Note: the PDK is modified. The flow below ran on IHP SG13G2 with a modified .lib file, in which the cells' delays, pin capacitances and power were randomly rescaled. The results are therefore not those of the original IHP SG13G2. The other PDK files (.lef, .gds, wire RC) are unchanged.

[src/rtl/stopwatch_ctrl.sv]
// Stopwatch sequencing controller: button conditioning, count-rate prescaler and the
// IDLE/RUN/PAUSE/DONE machine driving the time-register select/load and lap display.
module stopwatch_ctrl #(
    parameter int DIV       = 1000000,
    parameter int DB_CYCLES = 1000000
) (
    input  logic       clk,
    input  logic       rst,
    input  logic       start,
    input  logic       lap,
    input  logic       T_comp,
    output logic [1:0] T_s,
    output logic       T_ld,
    output logic       lap_cap,
    output logic       disp_sel,
    output logic       running,
    output logic       tick,
    output logic [1:0] state_dbg
);

    localparam int DBW = (DB_CYCLES > 1) ? $clog2(DB_CYCLES) : 1;
    localparam int PW  = $clog2(DIV);
    localparam logic [DBW-1:0] DB_LAST = DBW'(DB_CYCLES - 1);
    localparam logic [PW-1:0]  P_LAST  = PW'(DIV - 1);

    typedef enum logic [1:0] {
        IDLE  = 2'd0,
        RUN   = 2'd1,
        PAUSE = 2'd2,
        DONE  = 2'd3
    } state_t;

    // Bit 0 is the start button, bit 1 the lap button.
    logic [1:0]     raw, sync1, sync2, db, db_d, press;
    logic [DBW-1:0] db_cnt [2];

    assign raw = {lap, start};

    always_ff @(posedge clk or posedge rst) begin
        if (rst) begin
            sync1 <= '0;
            sync2 <= '0;
            db    <= '0;
            db_d  <= '0;
            press <= '0;
            for (int i = 0; i < 2; i++) db_cnt[i] <= '0;
        end else begin
            sync1 <= raw;
            sync2 <= sync1;
            db_d  <= db;
            press <= db & ~db_d;
            for (int i = 0; i < 2; i++) begin
                // Any sample agreeing with the current level restarts the count.
                if (sync2[i] != db[i]) begin
                    if (db_cnt[i] == DB_LAST) begin
                        db[i]     <= sync2[i];
                        db_cnt[i] <= '0;
                    end else begin
                        db_cnt[i] <= db_cnt[i] + DBW'(1);
                    end
                end else begin
                    db_cnt[i] <= '0;
                end
            end
        end
    end

    state_t        state, nxt;
    logic [PW-1:0] pcnt;
    logic          start_p, lap_p, tick_nxt;

    assign start_p   = press[0];
    assign lap_p     = press[1];
    assign state_dbg = state;

    always_comb begin
        nxt = state;
        case (state)
            IDLE:    if (start_p && !T_comp) nxt = RUN;
            RUN: begin
                if (T_comp)       nxt = DONE;
                else if (start_p) nxt = PAUSE;
            end
            PAUSE: begin
                if (start_p && !T_comp)    nxt = RUN;
                else if (lap_p && !disp_sel) nxt = IDLE;
            end
            DONE:    if (lap_p) nxt = IDLE;
            default: nxt = IDLE;
        endcase
    end

    assign tick_nxt = (state == RUN) && !T_comp && (pcnt == P_LAST) && (nxt == RUN);

    always_ff @(posedge clk or posedge rst) begin
        if (rst) begin
            state    <= IDLE;
            pcnt     <= '0;
            tick     <= 1'b0;
            lap_cap  <= 1'b0;
            disp_sel <= 1'b0;
            running  <= 1'b0;
            T_s      <= 2'b00;
            T_ld     <= 1'b1;
        end else begin
            state   <= nxt;
            tick    <= tick_nxt;
            running <= (nxt == RUN);
            lap_cap <= 1'b0;

            // Prescaler holds outside RUN so a resume keeps the fractional period.
            if (state == IDLE) begin
                pcnt <= '0;
            end else if (state == RUN && !T_comp) begin
                if (pcnt == P_LAST) begin
                    if (nxt == RUN) pcnt <= '0;
                end else begin
                    pcnt <= pcnt + PW'(1);
                end
            end

            if (nxt == IDLE) begin
                disp_sel <= 1'b0;
            end else if (state == RUN && !T_comp && !start_p && lap_p) begin
                disp_sel <= ~disp_sel;
                lap_cap  <= ~disp_sel;
            end else if (state == PAUSE && !(start_p && !T_comp) && lap_p && disp_sel) begin
                disp_sel <= 1'b0;
            end

            case (nxt)
                IDLE: begin
                    T_s  <= 2'b00;
                    T_ld <= 1'b1;
                end
                RUN: begin
                    T_s  <= tick_nxt ? 2'b01 : 2'b10;
                    T_ld <= tick_nxt;
                end
                default: begin
                    T_s  <= 2'b10;
                    T_ld <= 1'b0;
                end
            endcase
        end
    end

endmodule

[config.mk]
export PLATFORM = ihp-sg13g2
export DESIGN_NAME = stopwatch_ctrl
export DESIGN_NICKNAME = d
export VERILOG_FILES = /design/src/rtl/stopwatch_ctrl.sv
export SDC_FILE = /design/constraint.sdc
export NUM_CORES = 1
export LEC_CHECK = 0
export ABC_AREA = 0
export BUFFER_PORTS_ARGS = -buffer_cell sg13g2_buf_2
export CAP_MARGIN = 20
export CORE_MARGIN = 25
export CORE_UTILIZATION = 50
export CTS_CLUSTER_DIAMETER = 100
export DETAILED_ROUTE_END_ITERATION = 8
export HOLD_SLACK_MARGIN = 0.02
export LIB_FILES = /design/modified/sg13g2_stdcell_typ_1p20V_25C.lib
export PLACE_DENSITY = 0.72
export RECOVER_POWER = 50
export SYNTH_ARGS = -nofsm -noshare
export SYNTH_HDL_FRONTEND = slang
export SYNTH_SLANG_ARGS = --single-unit
export TNS_END_PERCENT = 100
[constraint.sdc]
create_clock -name clk -period 2.1 [get_ports clk]
set_clock_uncertainty 0.05 [all_clocks]
set_input_delay 0.105 -clock clk [delete_from_list [all_inputs] [get_ports clk]]
set_output_delay 0.105 -clock clk [all_outputs]
set_load 0.005 [all_outputs]
[ihp-sg13g2_excerpts/config.mk]
# Excerpt of ihp-sg13g2/config.mk
# The design's config.mk overrides what is set with ?=.
export DONT_USE_CELLS += \
sg13g2_lgcp_1 \
sg13g2_sighold \
sg13g2_slgcp_1 \
sg13g2_dfrbp_2
export MIN_ROUTING_LAYER    ?= Metal2
export MAX_ROUTING_LAYER    ?= Metal5
[ihp-sg13g2_excerpts/tech.lef]
# Excerpt of ihp-sg13g2/lef/sg13g2_tech.lef
LAYER Metal2
  TYPE ROUTING ;
  DIRECTION VERTICAL ;
  PITCH 0.48 ;
  WIDTH 0.20 ;
END Metal2
LAYER Metal3
  TYPE ROUTING ;
  DIRECTION HORIZONTAL ;
  PITCH 0.42 ;
  WIDTH 0.20 ;
END Metal3
LAYER Metal4
  TYPE ROUTING ;
  DIRECTION VERTICAL ;
  PITCH 0.48 ;
  WIDTH 0.20 ;
END Metal4
LAYER Metal5
  TYPE ROUTING ;
  DIRECTION HORIZONTAL ;
  PITCH 0.42 ;
  WIDTH 0.20 ;
END Metal5
# Excerpt of ihp-sg13g2/lef/sg13g2_stdcell.lef
SITE CoreSite
  CLASS CORE ;
  SIZE 0.48 BY 3.78 ;
END CoreSite
[ihp-sg13g2_excerpts/setRC.tcl]
# Excerpt of ihp-sg13g2/setRC.tcl
# Resistance in kohm and capacitance in pF, per um of wire. Final timing uses extracted values instead.
set_layer_rc -layer Metal2 -resistance 2.53519E-03 -capacitance 1.69121E-04
set_layer_rc -layer Metal3 -resistance 1.54329E-03 -capacitance 1.82832E-04
set_layer_rc -layer Metal4 -resistance 6.31424E-04 -capacitance 1.66454E-04
set_layer_rc -layer Metal5 -resistance 6.84051E-04 -capacitance 8.57431E-05
set_wire_rc -signal -resistance 2.07259E-03 -capacitance 1.73072E-04
set_wire_rc -clock -resistance 2.48603E-03 -capacitance 1.44812E-04
[ihp-sg13g2_excerpts/modified/cells.lib]
/* modified .lib (not the original values) */
/* Excerpt of the modified library that the flow read. It holds, for a selection of cell families,
   the type with the most total area after synthesis of the first run. Some cells of the worst setup
   path after layout of the first run are included. Delay tables are given for some arcs of that
   path, cut to the rows and columns near its slews and loads. The other tables are samples, cut to
   their first index points. Everything else is left out. */
/* /design/modified/sg13g2_stdcell_typ_1p20V_25C.lib (modified) */
library (sg13g2_stdcell_typ_1p20V_25C) {
  delay_model : table_lookup;
  capacitive_load_unit (1,pf);
  leakage_power_unit : "1pW";
  time_unit : "1ns";
  voltage_unit : "1V";
  nom_voltage : 1.2;
  power_lut_template (POWER_7x7ds1) {
    variable_1 : input_transition_time;
    variable_2 : total_output_net_capacitance;
  }
  lu_table_template (TIMING_DELAY_7x7ds1) {
    variable_1 : input_net_transition;
    variable_2 : total_output_net_capacitance;
  }
  power_lut_template (passive_POWER_7x1ds1) {
    variable_1 : input_transition_time;
  }
  cell (sg13g2_a21o_1) {
    area : 12.7008;
    cell_leakage_power : 215.283;
    pin (X) {
      direction : "output";
      function : "((A1*A2)+B1)";
      max_capacitance : 0.3;
      timing () {
        related_pin : "A1";
        timing_sense : positive_unate;
        timing_type : combinational;
        cell_rise (TIMING_DELAY_7x7ds1) {
          index_1 ("0.0186, 0.0966, 0.174");
          index_2 ("0.001, 0.0234");
          values ( \
            "0.0718841, 0.134799", \
            "0.103812, 0.166839", \
            "0.12644, 0.190465" \
          );
        }
      }
    }
    pin (A1) {
      direction : "input";
      capacitance : 0.00239147;
      rise_capacitance : 0.00238478;
      fall_capacitance : 0.00239817;
    }
    pin (A2) {
      direction : "input";
      capacitance : 0.00247046;
      rise_capacitance : 0.00250922;
      fall_capacitance : 0.00243169;
    }
    pin (B1) {
      direction : "input";
      capacitance : 0.00231583;
      rise_capacitance : 0.00237244;
      fall_capacitance : 0.00225923;
    }
  }
  cell (sg13g2_and4_1) {
    area : 14.5152;
    cell_leakage_power : 250.65;
    pin (X) {
      direction : "output";
      function : "(A*B*C*D)";
      max_capacitance : 0.3;
      timing () {
        related_pin : "D";
        timing_sense : positive_unate;
        timing_type : combinational;
        cell_rise (TIMING_DELAY_7x7ds1) {
          index_1 ("0.0186, 0.0966");
          index_2 ("0.001, 0.0234");
          values ( \
            "0.0893882, 0.14241", \
            "0.107276, 0.160543" \
          );
        }
      }
    }
    pin (A) {
      direction : "input";
      capacitance : 0.00260675;
      rise_capacitance : 0.00259204;
      fall_capacitance : 0.00262145;
    }
    pin (B) {
      direction : "input";
      capacitance : 0.00274537;
      rise_capacitance : 0.00278329;
      fall_capacitance : 0.00270744;
    }
    pin (C) {
      direction : "input";
      capacitance : 0.00274031;
      rise_capacitance : 0.00278847;
      fall_capacitance : 0.00269215;
    }
    pin (D) {
      direction : "input";
      capacitance : 0.00274907;
      rise_capacitance : 0.00280761;
      fall_capacitance : 0.00269051;
    }
  }
  cell (sg13g2_buf_1) {
    area : 7.2576;
    cell_leakage_power : 201.88;
    pin (X) {
      direction : "output";
      function : "A";
      max_capacitance : 0.3;
      timing () {
        related_pin : "A";
        timing_sense : positive_unate;
        timing_type : combinational;
        cell_rise (TIMING_DELAY_7x7ds1) {
          index_1 ("0.0186, 0.0966");
          index_2 ("0.0234, 0.039, 0.0648");
          values ( \
            "0.130306, 0.179547, 0.260825", \
            "0.168628, 0.217949, 0.2991" \
          );
        }
      }
    }
    pin (A) {
      direction : "input";
      capacitance : 0.00264817;
      rise_capacitance : 0.00268249;
      fall_capacitance : 0.00261384;
    }
  }
  cell (sg13g2_dfrbpq_1) {
    area : 48.9888;
    cell_leakage_power : 1066.98;
    pin (Q) {
      direction : "output";
      function : "IQ";
      max_capacitance : 0.3;
      timing () {
        related_pin : "CLK";
        timing_sense : non_unate;
        timing_type : rising_edge;
        cell_rise (TIMING_DELAY_7x7ds1) {
          index_1 ("0.0186, 0.0966");
          index_2 ("0.001, 0.0234, 0.039");
          values ( \
            "0.153186, 0.217125, 0.259575", \
            "0.190005, 0.254508, 0.297071" \
          );
        }
      }
    }
    pin (CLK) {
      direction : "input";
      capacitance : 0.00246502;
      rise_capacitance : 0.00264272;
      fall_capacitance : 0.00225769;
      internal_power () {
        rise_power (passive_POWER_7x1ds1) {
          index_1 ("0.0186, 0.0966");
          values ( \
            "0.0119305, 0.0115133" \
          );
        }
      }
    }
    pin (D) {
      direction : "input";
      capacitance : 0.00126346;
      rise_capacitance : 0.00125448;
      fall_capacitance : 0.00127245;
    }
    pin (RESET_B) {
      direction : "input";
      capacitance : 0.00452713;
      rise_capacitance : 0.00453597;
      fall_capacitance : 0.00451976;
    }
    ff (IQ,IQN) {
      clear : "RESET_B'";
      clocked_on : "CLK";
      next_state : "D";
    }
  }
  cell (sg13g2_inv_1) {
    area : 5.4432;
    cell_leakage_power : 64.2633;
    pin (Y) {
      direction : "output";
      function : "!(A)";
      max_capacitance : 0.3;
      timing () {
        related_pin : "A";
        timing_sense : negative_unate;
        timing_type : combinational;
        cell_rise (TIMING_DELAY_7x7ds1) {
          index_1 ("0.0186, 0.0966, 0.174");
          index_2 ("0.001, 0.0234");
          values ( \
            "0.0152179, 0.0628237", \
            "0.0294767, 0.0942605", \
            "0.0365999, 0.119162" \
          );
        }
      }
    }
    pin (A) {
      direction : "input";
      capacitance : 0.00344094;
      rise_capacitance : 0.00350304;
      fall_capacitance : 0.00337885;
    }
  }
  cell (sg13g2_mux2_1) {
    area : 18.144;
    cell_leakage_power : 460.654;
    pin (X) {
      direction : "output";
      function : "(!S*A0)+(S*A1)";
      max_capacitance : 0.3;
      timing () {
        related_pin : "A0";
        timing_sense : positive_unate;
        timing_type : combinational;
        cell_rise (TIMING_DELAY_7x7ds1) {
          index_1 ("0.0186, 0.0966");
          index_2 ("0.001, 0.0234");
          values ( \
            "0.0754296, 0.142855", \
            "0.109336, 0.177079" \
          );
        }
      }
    }
    pin (A0) {
      direction : "input";
      capacitance : 0.00250249;
      rise_capacitance : 0.00254071;
      fall_capacitance : 0.00246427;
    }
    pin (A1) {
      direction : "input";
      capacitance : 0.00259615;
      rise_capacitance : 0.00263421;
      fall_capacitance : 0.00255809;
    }
    pin (S) {
      direction : "input";
      capacitance : 0.00454528;
      rise_capacitance : 0.00458693;
      fall_capacitance : 0.00450363;
    }
  }
  cell (sg13g2_nand3_1) {
    area : 9.072;
    cell_leakage_power : 140.368;
    pin (Y) {
      direction : "output";
      function : "!(A*B*C)";
      max_capacitance : 0.3;
      timing () {
        related_pin : "B";
        timing_sense : negative_unate;
        timing_type : combinational;
        cell_fall (TIMING_DELAY_7x7ds1) {
          index_1 ("0.0966, 0.174");
          index_2 ("0.001, 0.0234, 0.039");
          values ( \
            "0.0666128, 0.187375, 0.265889", \
            "0.081007, 0.213873, 0.293759" \
          );
        }
      }
    }
    pin (A) {
      direction : "input";
      capacitance : 0.00328294;
      rise_capacitance : 0.00332394;
      fall_capacitance : 0.00324193;
    }
    pin (B) {
      direction : "input";
      capacitance : 0.00343082;
      rise_capacitance : 0.003551;
      fall_capacitance : 0.00331064;
    }
    pin (C) {
      direction : "input";
      capacitance : 0.00339625;
      rise_capacitance : 0.00353428;
      fall_capacitance : 0.00325822;
    }
  }
  cell (sg13g2_nor2_1) {
    area : 7.2576;
    cell_leakage_power : 90.3866;
    pin (Y) {
      direction : "output";
      function : "!(A+B)";
      max_capacitance : 0.3;
      internal_power () {
        related_pin : "B";
        rise_power (POWER_7x7ds1) {
          index_1 ("0.0186, 0.0966, 0.174");
          index_2 ("0.001, 0.0234");
          values ( \
            "0.0019538, 0.00231924", \
            "0.00188083, 0.00209769", \
            "0.00201561, 0.00207834" \
          );
        }
      }
    }
    pin (A) {
      direction : "input";
      capacitance : 0.00264539;
      rise_capacitance : 0.0026206;
      fall_capacitance : 0.00267019;
    }
    pin (B) {
      direction : "input";
      capacitance : 0.00253958;
      rise_capacitance : 0.00260371;
      fall_capacitance : 0.00247545;
    }
  }
  cell (sg13g2_nor2b_1) {
    area : 9.072;
    pin (Y) {
      direction : "output";
      function : "!(A+!B_N)";
      max_capacitance : 0.3;
      timing () {
        related_pin : "B_N";
        timing_sense : positive_unate;
        timing_type : combinational;
        cell_rise (TIMING_DELAY_7x7ds1) {
          index_1 ("0.0966, 0.174");
          index_2 ("0.001, 0.0234");
          values ( \
            "0.0959404, 0.215656", \
            "0.11556, 0.235441" \
          );
        }
      }
    }
    pin (A) {
      direction : "input";
      capacitance : 0.00254343;
      rise_capacitance : 0.00260772;
      fall_capacitance : 0.00247913;
    }
    pin (B_N) {
      direction : "input";
      capacitance : 0.00197136;
      rise_capacitance : 0.00199763;
      fall_capacitance : 0.00194509;
    }
  }
  cell (sg13g2_o21ai_1) {
    area : 9.072;
    cell_leakage_power : 222.886;
    pin (Y) {
      direction : "output";
      function : "!((A1+A2)*B1)";
      max_capacitance : 0.3;
      timing () {
        related_pin : "A1";
        timing_sense : negative_unate;
        timing_type : combinational;
        cell_rise (TIMING_DELAY_7x7ds1) {
          index_1 ("0.0186, 0.0966");
          index_2 ("0.001, 0.0234");
          values ( \
            "0.0634994, 0.212446", \
            "0.0905809, 0.24323" \
          );
        }
      }
    }
    pin (A1) {
      direction : "input";
      capacitance : 0.00407958;
      rise_capacitance : 0.00419166;
      fall_capacitance : 0.00396749;
    }
    pin (A2) {
      direction : "input";
      capacitance : 0.00404213;
      rise_capacitance : 0.00426832;
      fall_capacitance : 0.00381593;
    }
    pin (B1) {
      direction : "input";
      capacitance : 0.00388365;
      rise_capacitance : 0.00399254;
      fall_capacitance : 0.00377476;
    }
  }
  cell (sg13g2_or3_1) {
    area : 12.7008;
    cell_leakage_power : 135.335;
    pin (X) {
      direction : "output";
      function : "(A+B+C)";
      max_capacitance : 0.3;
      timing () {
        related_pin : "A";
        timing_sense : positive_unate;
        timing_type : combinational;
        cell_rise (TIMING_DELAY_7x7ds1) {
          index_1 ("0.0186, 0.0966, 0.174");
          index_2 ("0.001, 0.0234, 0.039");
          values ( \
            "0.0413161, 0.0846061, 0.11258", \
            "0.0674829, 0.111025, 0.138974", \
            "0.085273, 0.129514, 0.157439" \
          );
        }
      }
    }
    pin (A) {
      direction : "input";
      capacitance : 0.00334656;
      rise_capacitance : 0.0033602;
      fall_capacitance : 0.00333292;
    }
    pin (B) {
      direction : "input";
      capacitance : 0.00326064;
      rise_capacitance : 0.00330805;
      fall_capacitance : 0.00321324;
    }
    pin (C) {
      direction : "input";
      capacitance : 0.00309997;
      rise_capacitance : 0.00322421;
      fall_capacitance : 0.00297575;
    }
  }
  cell (sg13g2_xor2_1) {
    area : 14.5152;
    cell_leakage_power : 181.121;
    pin (X) {
      direction : "output";
      function : "(A^B)";
      max_capacitance : 0.3;
      timing () {
        related_pin : "A";
        timing_sense : non_unate;
        timing_type : combinational;
        cell_rise (TIMING_DELAY_7x7ds1) {
          index_1 ("0.0186, 0.0966");
          index_2 ("0.001, 0.0234, 0.039");
          values ( \
            "0.0669479, 0.21736, 0.320378", \
            "0.0995671, 0.255094, 0.358447" \
          );
        }
      }
      internal_power () {
        related_pin : "B";
        rise_power (POWER_7x7ds1) {
          index_1 ("0.0186, 0.0966");
          index_2 ("0.001, 0.0234");
          values ( \
            "0.00846057, 0.00796204", \
            "0.00763085, 0.00756475" \
          );
        }
      }
    }
    pin (A) {
      direction : "input";
      capacitance : 0.00540055;
      rise_capacitance : 0.00546483;
      fall_capacitance : 0.00533627;
    }
    pin (B) {
      direction : "input";
      capacitance : 0.00482747;
      rise_capacitance : 0.00490376;
      fall_capacitance : 0.00475118;
    }
  }
}
# results with the modified .lib
======== The excerpt's cells in the synthesized netlist of the first run ========
instances and area
  cell                           number  area of all instances (sq um)
  dfrbpq_1                       78      3821.1
  nor2_1                         62      450.0
  xor2_1                         25      362.9
  nand3_1                        24      217.7
  o21ai_1                        18      163.3
  and4_1                         9       130.6
  mux2_1                         7       127.0
  a21o_1                         9       114.3
  or3_1                          8       101.6
  inv_1                          15      81.6
  buf_1                          8       58.1
  nor2b_1                        6       54.4
  types not in the excerpt (18)  119     1266.4
  total                          388     6949.1

======== Slew, load and delay along the final worst setup path of the first run ========
With extracted wires. A load is pins plus wire; the timer also models wire resistance, so a delay can differ from the table's value at that load.
launch
  path kind ............................... flip-flop to flip-flop
  clock arrival at the launching flip-flop .. 0.4082 ns
arc by arc
  cell      timing arc  edges         input wire delay (ns)  slew at the input (ns)  fanout  load capacitance (pF)  arc delay (ns)  output arrival (ns)
  dfrbpq_1  CLK to Q    rise to rise  0.0000                 0.0384                  5       0.0209                 0.2192          0.6274
  and4_1    D to X      rise to rise  0.0003                 0.0901                  4       0.0164                 0.1424          0.7701
  buf_1     A to X      rise to rise  0.0001                 0.0573                  6       0.0304                 0.1711          0.9412
  nand3_1   B to Y      rise to fall  0.0004                 0.1465                  7       0.0275                 0.2254          1.1670
  nor3_1    B to Y      fall to rise  0.0002                 0.2075                  2       0.0104                 0.1903          1.3576
  nor2b_1   B_N to Y    rise to rise  0.0002                 0.1616                  1       0.0040                 0.1283          1.4860
  mux2_1    A0 to X     rise to rise  0.0000                 0.0675                  1       0.0046                 0.1075          1.5936
at the end point
  data arrival time ....................... 1.5936 ns
  data required time ...................... 2.3454 ns
  slack ................................... 0.7518 ns

# results with the modified .lib
==> results by group, run 1 <==
Logic synthesis
  • Synthesized area per cell: roughly 18 um^2
  • Unique masters post-synth: 30
  • Sequential share of the synthesized area: between 50% and 60%
  • Leading area contributor after synthesis: dfrbpq_1
  • Synth Instances: about 390
  • Synthesized area: 6950 um^2
  • Syn nets: about 390
  • Ys Warns: 1
  • Synth top area cells: dfrbpq_1, nor2_1, xor2_1
  • Share of the synthesized area in the top cell type: 55.0%
  • Number of synthesized register bits: 78

Final layout
  • Ant. Diodes: 0
  • Commonest non-fill, non-tap cell in the layout: dfrbpq_1
  • FILL cells: 697
  • Most frequent cells in the layout: dfrbpq_1, nor2_1, buf_1
  • Nets: about 440
  • Layout cell share with drive strength beyond 1: 6.16%
  • Synth-to-layout area growth: 9.50%

Routing
  • Antenna Violating Nets Remaining: 0
  • TritonRoute pass-1 iters: 4
  • Via count: 2845
  • DRT iter0 DRCs: 199
  • Routed wire length: 10000 um
  • Drt via density: 6.50
  • DRC: 0
  • Per-cell routed wire length: 22.9 um

CTS
  • Post_cts resized: 0
  • Clk sinks: 78
  • CTS tree: done
  • Clk Latency, worst-skew pair: 0.41 ns
  • Worst-path clk slew: 0.04 ns
  • Clk root buf: buf_4
  • Post-CTS setup buffers: 0
  • # H-tree levels: 4
  • Clk buf depth: 2
  • Cts bufs inserted: 17

Worst setup path
  • Setup crit end kind: flop
  • Classification of the worst setup path: flop to flop
  • R2R depth: 6
  • Worst Path Required: 2.35 ns
  • Crit path max-delay cell type: nand3_1
  • Startpoint Class: flop
  • Worst Path Buf+Inv: 1
  • Crit path largest cell delay: 0.23 ns
  • Critical path peak fanout: 7
  • Critical Path AT: about 1.6 ns
  • WP depth: 6
  • Crit path max-delay family: simple AND/OR/NAND/NOR gates
  • Worst path cell trace: and4_1, buf_1, nand3_1, nor3_1, nor2b_1, mux2_1

Global route
  • Initial antenna violation count: 0
  • Vias in the first global route: 2928
  • Largest net degree at the start of global routing: 17
  • GR Overflow Total: 0
  • Tot GR Track Use: 5.28%
  • First-pass GRT wire length: 17400 um

Die
  • Die height: 168 um
  • # IOs: 14
  • Die width: 168 um
  • Starting Density: between 50% and 60%
  • Core area: 13300 um^2
  • Standard-cell row count: 30
  • Die ar.: ~28000 um^2
  • # Taps: 0

Timing
  • Max Freq: 0.742 GHz
  • Max-fanout violation count: 1
  • Fin. Hold Viols: 0
  • Post-layout minimum cycle time: 1.35 ns
  • WHS: 0.137 ns
  • Period utilization: between 60% and 70%
  • Max-slew violations: 0
  • Final WS setup: 0.752 ns
  • Unrepaired setup endpoints after global routing: no
  • Setup TNS: 0 ns
  • Relative slew slack: ~86%
  • Slew @ Worst Pin: 0.339 ns
  • Final setup viols: 0

Place
  • Post-DP HPWL: 7530 um
  • Setup slack after placement: 0.807 ns
  • Final Wtd Congestion: between 0.4 and 0.5
  • Port-buffer cells: 13

Outcome
  • Failing checks: fanout limit
  • Status: finished with violations

Power and ir drop
  • Lkg Pwr: 767 nW
  • Pwr dens: 426 nW/um^2
  • Peak supply drop: 0.00738 V

Min path
  • Class of the worst hold path: flop to flop
  • Hold Crit Depth: 0

Run
  • Max cap viols: 0
## sequential cells by signal, indices dropped and copies added (netlist names)
| register | flops |
|---|---|
| lap_cap | 1 |
| sync1 | 2 |
| running | 1 |
| pcnt | 20 |
| db_d | 2 |
| state_dbg | 2 |
| disp_sel | 1 |
| db | 2 |
| T_ld | 1 |
| T_s | 2 |
| sync2 | 2 |
| db_cnt | 40 |
| press | 2 |
## per-layer routing
metal	GRT usage, %	wire length (um)
Metal4	0	244
Metal3	7.81	4350
Metal2	14.0	5440
Metal5	0	6
## area by class of cell
class                   count  area, um^2  share of cell area, %
clock buffers              19         406                   5.34
inverters                  15        81.6                   1.07
multi-input cells         286        2960                   39.0
flip-flops and latches     78        3820                   50.2
repair buffers             40         336                   4.41
## logic make-up (layout without fill, tap and decap cells)
group / Yosys count / count (layout) / synth area share [%]
XOR/XNOR: 42 / 42 / 8.77
AND/OR/NAND/NOR: 195 / 195 / 25.9
buffers and inverters: 24 / 74 / 2.35
flip-flops: 78 / 78 / 55.0
multiplexers: 7 / 7 / 1.83
AO/OA/AOI/OAI: 42 / 42 / 6.14
## power by group
group | switching, mW | internal [mW]
logic | 0.0307 | 0.0188
registers | 0.00847 | 2.16
clock network | 0.361 | 0.668
total | 0.401 | 2.84
## cells in the mapped netlist
cell type / count
and3_1: 3
or2_1: 1
nand2b_1: 8
nor2_1: 62
xnor2_1: 17
or3_2: 1
nor4_2: 3
nor2b_1: 6
nand4_1: 14
a22oi_1: 1
nand3_1: 24
and2_1: 8
o21ai_1: 18
inv_1: 15
nand2_1: 28
or3_1: 8
buf_1: 8
nor4_1: 6
or4_1: 1
xor2_1: 25
nand3b_1: 4
a21o_1: 9
nor3_1: 8
buf_8: 1
nor3_2: 1
dfrbpq_1: 78
mux2_1: 7
and4_1: 9
a221oi_1: 2
a21oi_1: 12
## what timing repair did
action                                  CTS  global route
endpoints found under the setup margin    0             0
hold buffers                              4             0
hold endpoints to repair                 11             0
## per-stage QoR
stage          std cells  area (um^2)  util (%)  power, mW
3_3_place_gp         415         7150      53.9       2.23
6_report             438         7610      57.3       3.24
3_5_place_dp         415         7150      53.9       2.24
5_1_grt              438         7610      57.3       3.34
4_1_cts              438         7630      57.4       3.27
2_1_floorplan        388         6950         -       2.22
## path summary, 6_finish.rpt
| check | startpoint | end | slack (ns) |
|---|---|---|---|
| worst max-delay path | pcnt[3] | pcnt[17] | 0.75 |
| worst min-delay path | sync1[0] | sync2[0] | 0.14 |
| worst max register to register | pcnt[3] | pcnt[17] | 0.75 |
| worst min register to register | sync1[0] | sync2[0] | 0.14 |
| max in group asynchronous | rst | running | 0.95 |
| min in group asynchronous | rst | db_cnt[1] | 0.37 |
No activity file was read; power rests on OpenSTA's default activity.
==> inputs of run 2 (changes only) <==
PLACE_DENSITY = 0.75   (was 0.72)
clock period = 1.15 ns   (was 2.1 ns; I/O delays follow)
# results with the modified .lib
==> run 2 against run 1 <==
The flow finishes with violations (fanout limit, setup timing). Worst setup slack got worse by 0.78 ns. Global-route usage rose by 0.19 points. First-iteration DRC count rose by 5.0%. Non-clock buffer count rose by 45. Power rose by 84%. Final area rose by 5.2%. Sequential cell count did not move. Register-to-register slack got worse by 0.78 ns.
==> results by group, run 2 (synthesis gave the netlist of run 1 again) <==
Outcome
  • Status: finished with violations
  • Failing checks: fanout limit, setup timing

CTS
  • Worst-path clk slew: 0.04 ns (about the same)
  • # H-tree levels: 4 (unchanged)
  • Clk Latency, worst-skew pair: 0.41 ns (about the same)
  • Clk buf depth: 2 (unchanged)
  • Cts bufs inserted: 17 (unchanged)
  • Clk sinks: 78 (unchanged)
  • CTS tree: done
  • Clk root buf: buf_4

Worst setup path
  • Crit path largest cell delay: 0.20 ns (-0.03 ns)
  • Startpoint Class: flop
  • Critical path peak fanout: 4 (-3)
  • Setup crit end kind: flop
  • Classification of the worst setup path: flop to flop
  • Worst path cell trace: nor4_2, nand4_1, buf_1, nor2_2, a21o_1, mux2_1
  • Critical Path AT: 1.43 ns (-0.16 ns)
  • Worst Path Required: 1.40 ns (-0.95 ns)
  • Crit path max-delay cell type: dfrbpq_2

Global route
  • Vias in the first global route: 3057 (+4.4%)
  • Largest net degree at the start of global routing: 17 (unchanged)
  • Tot GR Track Use: 5.47% (+0.19 points)
  • First-pass GRT wire length: 18200 um (+4.3%)
  • Initial antenna violation count: 0 (unchanged)
  • GR Overflow Total: 0 (unchanged)

Final layout
  • Synth-to-layout area growth: 15.2%
  • Commonest non-fill, non-tap cell in the layout: dfrbpq_1
  • Most frequent cells in the layout: dfrbpq_1, buf_1, nor2_1
  • Largest regs: db_cnt x40, pcnt x20
  • Largest register by flop count: db_cnt
  • Largest register FFs: 40 (unchanged)
  • Final core occ: 60.3% (+3.0 points)
  • Nets: 488 (+10%)
  • Ant. Diodes: 0 (unchanged)
  • Layout cell share with drive strength beyond 1: 10.8% (+4.6 points)

Timing
  • Setup TNS: -0.0297 ns (-0.0297 ns)
  • Final setup viols: 1 (+1)
  • Max Freq: 0.848 GHz (+14%)
  • Max-slew violations: 0 (unchanged)
  • Unrepaired setup endpoints after global routing: yes
  • Max-fanout violation count: 1 (unchanged)
  • Slew @ Worst Pin: 0.285 ns (-0.0533 ns)
  • Period utilization: 103% (+38 points)
  • Fin. Hold Viols: 0 (unchanged)
  • Post-layout minimum cycle time: 1.18 ns (-0.169 ns)
  • Relative slew slack: 88.6% (+2.1 points)
  • Final WS setup: -0.0297 ns (-0.781 ns)
  • WHS: 0.121 ns (-0.0161 ns)

Routing
  • WL Metal4: 560 um (+130%)
  • Per-cell routed wire length: 22.3 um (-2.7%)
  • Via count: 2983 (+4.9%)
  • DRT iter0 DRCs: 209 (+5.0%)
  • Metal3 Wirelength: 4480 um (+3.0%)
  • TritonRoute pass-1 iters: 4 (unchanged)
  • Metal2 Routed Length: 5720 um (+5.2%)
  • DRC: 0 (unchanged)
  • Drt via density: 6.18 (-4.9%)
  • Routed wire length: 10800 um (+7.3%)
  • Antenna Violating Nets Remaining: 0 (unchanged)

Die
  • Die ar.: 28200 um^2 (unchanged)
  • # IOs: 14 (unchanged)
  • Core area: 13300 um^2 (unchanged)
  • Die height: 168 um (unchanged)
  • Starting Density: 52.3% (unchanged)
  • Die width: 168 um (unchanged)
  • Standard-cell row count: 30 (unchanged)
  • # Taps: 0 (unchanged)

Power and ir drop
  • Peak supply drop: 0.00541 V (-27%)
  • Lkg Pwr: 729 nW (-4.9%)
  • Pwr dens: 744 nW/um^2 (+75%)

Place
  • Final Wtd Congestion: 0.509 (+3.1%)
  • Post-DP HPWL: 7840 um (+4.1%)
  • Port-buffer cells: 13 (unchanged)

Min path
  • Class of the worst hold path: primary input to flop

Run
  • Max cap viols: 0 (unchanged)
## run 2: changes by cell type in the layout (fill, tap and decap cells not counted), sizes merged
cell | previous run | this run
buf | 55 | 100
## run 2: per-stage QoR
stage               setup slack [ns]  instance area, um^2  std cells  total power [mW]
floorplan                     0.0857                 6950        388              4.04
global placement             0.00463                 7440        451              4.09
detailed placement           -0.0341                 7440        451              4.10
CTS                          0.00317                 7930        476              6.00
global route                 -0.0769                 8010        483              6.13
finish                       -0.0297                 8010        483              5.96
## run 2: timing repair
action	CTS	global route
pin swaps	3	20
gates resized for setup	0	13
hold buffers	4	0
hold endpoints to repair	30	0
setup buffers	2	7
setup endpoints to repair	4	28
## run 2: layout make-up
type	instances	area, um^2
multi-input cells	286	3000
fillers	660	5270
repair buffers	85	689
clock buffers	19	406
inverters	15	81.6
flip-flops and latches	78	3820
## run 2: power by group
group          switching [mW]  internal (mW)  total [mW]
registers             0.00663           3.94        3.94
clock network           0.685           1.22        1.90
logic                  0.0681         0.0428       0.111
## run 2: critical path, delay by kind of cell (launching register included)
kind                   cells  cell delay, ns
buffers and inverters      1            0.15
DFF                        1            0.20
AOI/OAI and AO/OA          1            0.12
and+or+nand+nor            3            0.41
muxes                      1            0.15
## run 2: worst paths after layout
path / from / to / slack (ns) / cells after the start
max: pcnt[7] / pcnt[1] / -0.03 / 6
min: start / sync1[0] / 0.12 / 2
max reg2reg: pcnt[7] / pcnt[1] / -0.03 / 6
min reg2reg: sync1[0] / sync2[0] / 0.14 / 0
max in group asynchronous: rst / pcnt[18] / 0.19 / 5
min in group asynchronous: rst / db_cnt[14] / 0.43 / 4
## run 2: metal layers
layer   vias up  part of all wire (%)  GRT usage [%]
Metal5        -                  0.10              0
Metal4        4                   5.2          0.127
Metal3       75                    42           8.38
Metal2     1313                    53           14.0
Metal1     1591                     -              -
==> inputs of run 3 (changes only) <==
CORE_UTILIZATION = 43   (was 50)
PLACE_DENSITY = 0.66   (was 0.75)
# results with the modified .lib
==> run 3 against run 2 <==
The run ends with fanout limit unresolved. Power barely moved. Wire length fell by 2.9%. Core utilization fell by 9.3 points. Register-to-register slack improved by 0.05 ns. Fmax rose by 4.2%. Critical path type unchanged. Via count fell by 1.4%. Count of clock-buffer cells in the layout did not move. Critical path depth did not move. Combinational power barely moved. Critical endpoint unchanged. Clock power barely moved.
==> results by group, run 3 (synthesis gave the netlist of run 1 again) <==
Outcome
  • Status: finished with violations
  • Failing checks: fanout limit

CTS
  • Worst-path clk slew: 0.04 ns (about the same)
  • CTS tree: done
  • Clk buf depth: 2 (unchanged)
  • Clk Latency, worst-skew pair: 0.41 ns (about the same)
  • # H-tree levels: 4 (unchanged)
  • Clk root buf: buf_4
  • Cts bufs inserted: 17 (unchanged)
  • Clk sinks: 78 (unchanged)

Place
  • Post-DP HPWL: 7840 um (about the same)
  • Port-buffer cells: 13 (unchanged)
  • Final Wtd Congestion: 0.490 (-3.8%)

Die
  • # Taps: 0 (unchanged)
  • Die width: 177 um (+5.5%)
  • Die height: 177 um (+5.5%)
  • Core area: 15700 um^2 (+19%)
  • Starting Density: 44.1% (-8.2 points)
  • # IOs: 14 (unchanged)
  • Standard-cell row count: 33 (+10%)
  • Die ar.: 31400 um^2 (+11%)

Global route
  • Vias in the first global route: 3041 (-0.52%)
  • Initial antenna violation count: 0 (unchanged)
  • GR Overflow Total: 0 (unchanged)
  • First-pass GRT wire length: 17600 um (-3.3%)
  • Largest net degree at the start of global routing: 17 (unchanged)
  • Tot GR Track Use: 4.79% (-0.68 points)

Final layout
  • Layout cell share with drive strength beyond 1: 12.6% (+1.9 points)
  • Ant. Diodes: 0 (unchanged)
  • Largest regs: db_cnt x40, pcnt x20
  • Largest register FFs: 40 (unchanged)
  • Nets: 488 (unchanged)
  • Synth-to-layout area growth: 15.5%
  • Commonest non-fill, non-tap cell in the layout: dfrbpq_1
  • Largest register by flop count: db_cnt
  • Most frequent cells in the layout: dfrbpq_1, buf_1, nor2_1

Routing
  • Per-cell routed wire length: 21.7 um (-2.9%)
  • Via count: 2942 (-1.4%)
  • Routed wire length: 10500 um (-2.9%)
  • Drt via density: 6.09 (-1.4%)
  • Antenna Violating Nets Remaining: 0 (unchanged)
  • TritonRoute pass-1 iters: 4 (unchanged)
  • DRT iter0 DRCs: 156 (-25%)
  • DRC: 0 (unchanged)

Timing
  • Slew @ Worst Pin: 0.318 ns (+0.0324 ns)
  • Max-fanout violation count: 1 (unchanged)
  • Setup TNS: 0 ns (+0.0297 ns)
  • Relative slew slack: 87.3% (-1.3 points)
  • Max-slew violations: 0 (unchanged)
  • WHS: 0.121 ns (-0.000115 ns)
  • Fin. Hold Viols: 0 (unchanged)
  • Max Freq: 0.884 GHz (+4.2%)
  • Final setup viols: 0 (-1)
  • Period utilization: 98.4% (-4.2 points)
  • Unrepaired setup endpoints after global routing: yes
  • Post-layout minimum cycle time: 1.13 ns (-0.0480 ns)

Worst setup path
  • Classification of the worst setup path: flop to flop
  • Worst Path Required: 1.39 ns (about the same)
  • Setup crit end kind: flop
  • Crit path max-delay cell type: dfrbpq_2
  • Critical path peak fanout: 3 (-1)
  • Crit path largest cell delay: 0.19 ns (about the same)
  • Critical Path AT: 1.37 ns (-0.06 ns)
  • Crit path max-delay family: simple AND/OR/NAND/NOR gates
  • Startpoint Class: flop
  • Worst Path Buf+Inv: 1 (unchanged)
  • Worst path cell trace: nor4_2, nand4_1, buf_1, nor2_2, a21o_1, mux2_1

Power and ir drop
  • Pwr dens: 743 nW/um^2 (-0.22%)
  • Lkg Pwr: 1030 nW (+41%)
  • Peak supply drop: 0.00660 V (+22%)

Min path
  • Class of the worst hold path: primary input to flop

Run
  • Max cap viols: 0 (unchanged)
## run 3: final cells by class
class / instances / area, um^2
flip-flops and latches: 78 / 3840
inverters: 15 / 81.6
fillers: 888 / 7720
multi-input cells: 286 / 3010
repair buffers: 85 / 691
clock buffers: 19 / 406
## run 3: routing by layer
layer	vias up	wire length [um]	global-route usage (%)
Metal1	1590	-	-
Metal2	1296	5620	11.8
Metal3	56	4530	7.72
Metal4	0	307	0.0287
Metal5	-	0	0
## run 3: power breakdown
part / switching [mW] / total, mW / internal (mW)
Sequential: 0.00682 / 3.95 / 3.94
Clock: 0.683 / 1.90 / 1.22
Combinational: 0.0683 / 0.110 / 0.0412
## run 3: what timing repair did
item,4_1_cts,5_1_grt
gates resized for setup,0,22
setup buffers,1,6
pin swaps,2,17
endpoints found under the setup margin,3,29
hold buffers,4,0
hold endpoints to repair,19,0
## run 3: worst paths after layout
path / startpoint / end / slack, ns / cells after the start
worst max-delay path: pcnt[13] / pcnt[1] / 0.02 / 6
worst min-delay path: lap / sync1[1] / 0.12 / 2
worst max register to register: pcnt[13] / pcnt[1] / 0.02 / 6
worst min register to register: sync1[0] / sync2[0] / 0.14 / 0
max in group asynchronous: rst / db_cnt[18] / 0.19 / 5
min in group asynchronous: rst / sync1[0] / 0.28 / 3
## run 3: stage by stage
step | area (um^2) | worst slack [ns] | utilization [%] | cells | total power, mW
final | 8020 | 0.0183 | 51.0 | 483 | 5.96
after global routing | 8020 | -0.111 | 51.0 | 483 | 6.14
after CTS | 7940 | 0.00284 | 50.4 | 477 | 6.01
after detailed placement | 7460 | -0.0136 | 47.4 | 453 | 4.10
after global placement | 7460 | 0.0133 | 47.4 | 453 | 4.10
after floorplan | 6950 | 0.0857 | - | 388 | 4.04
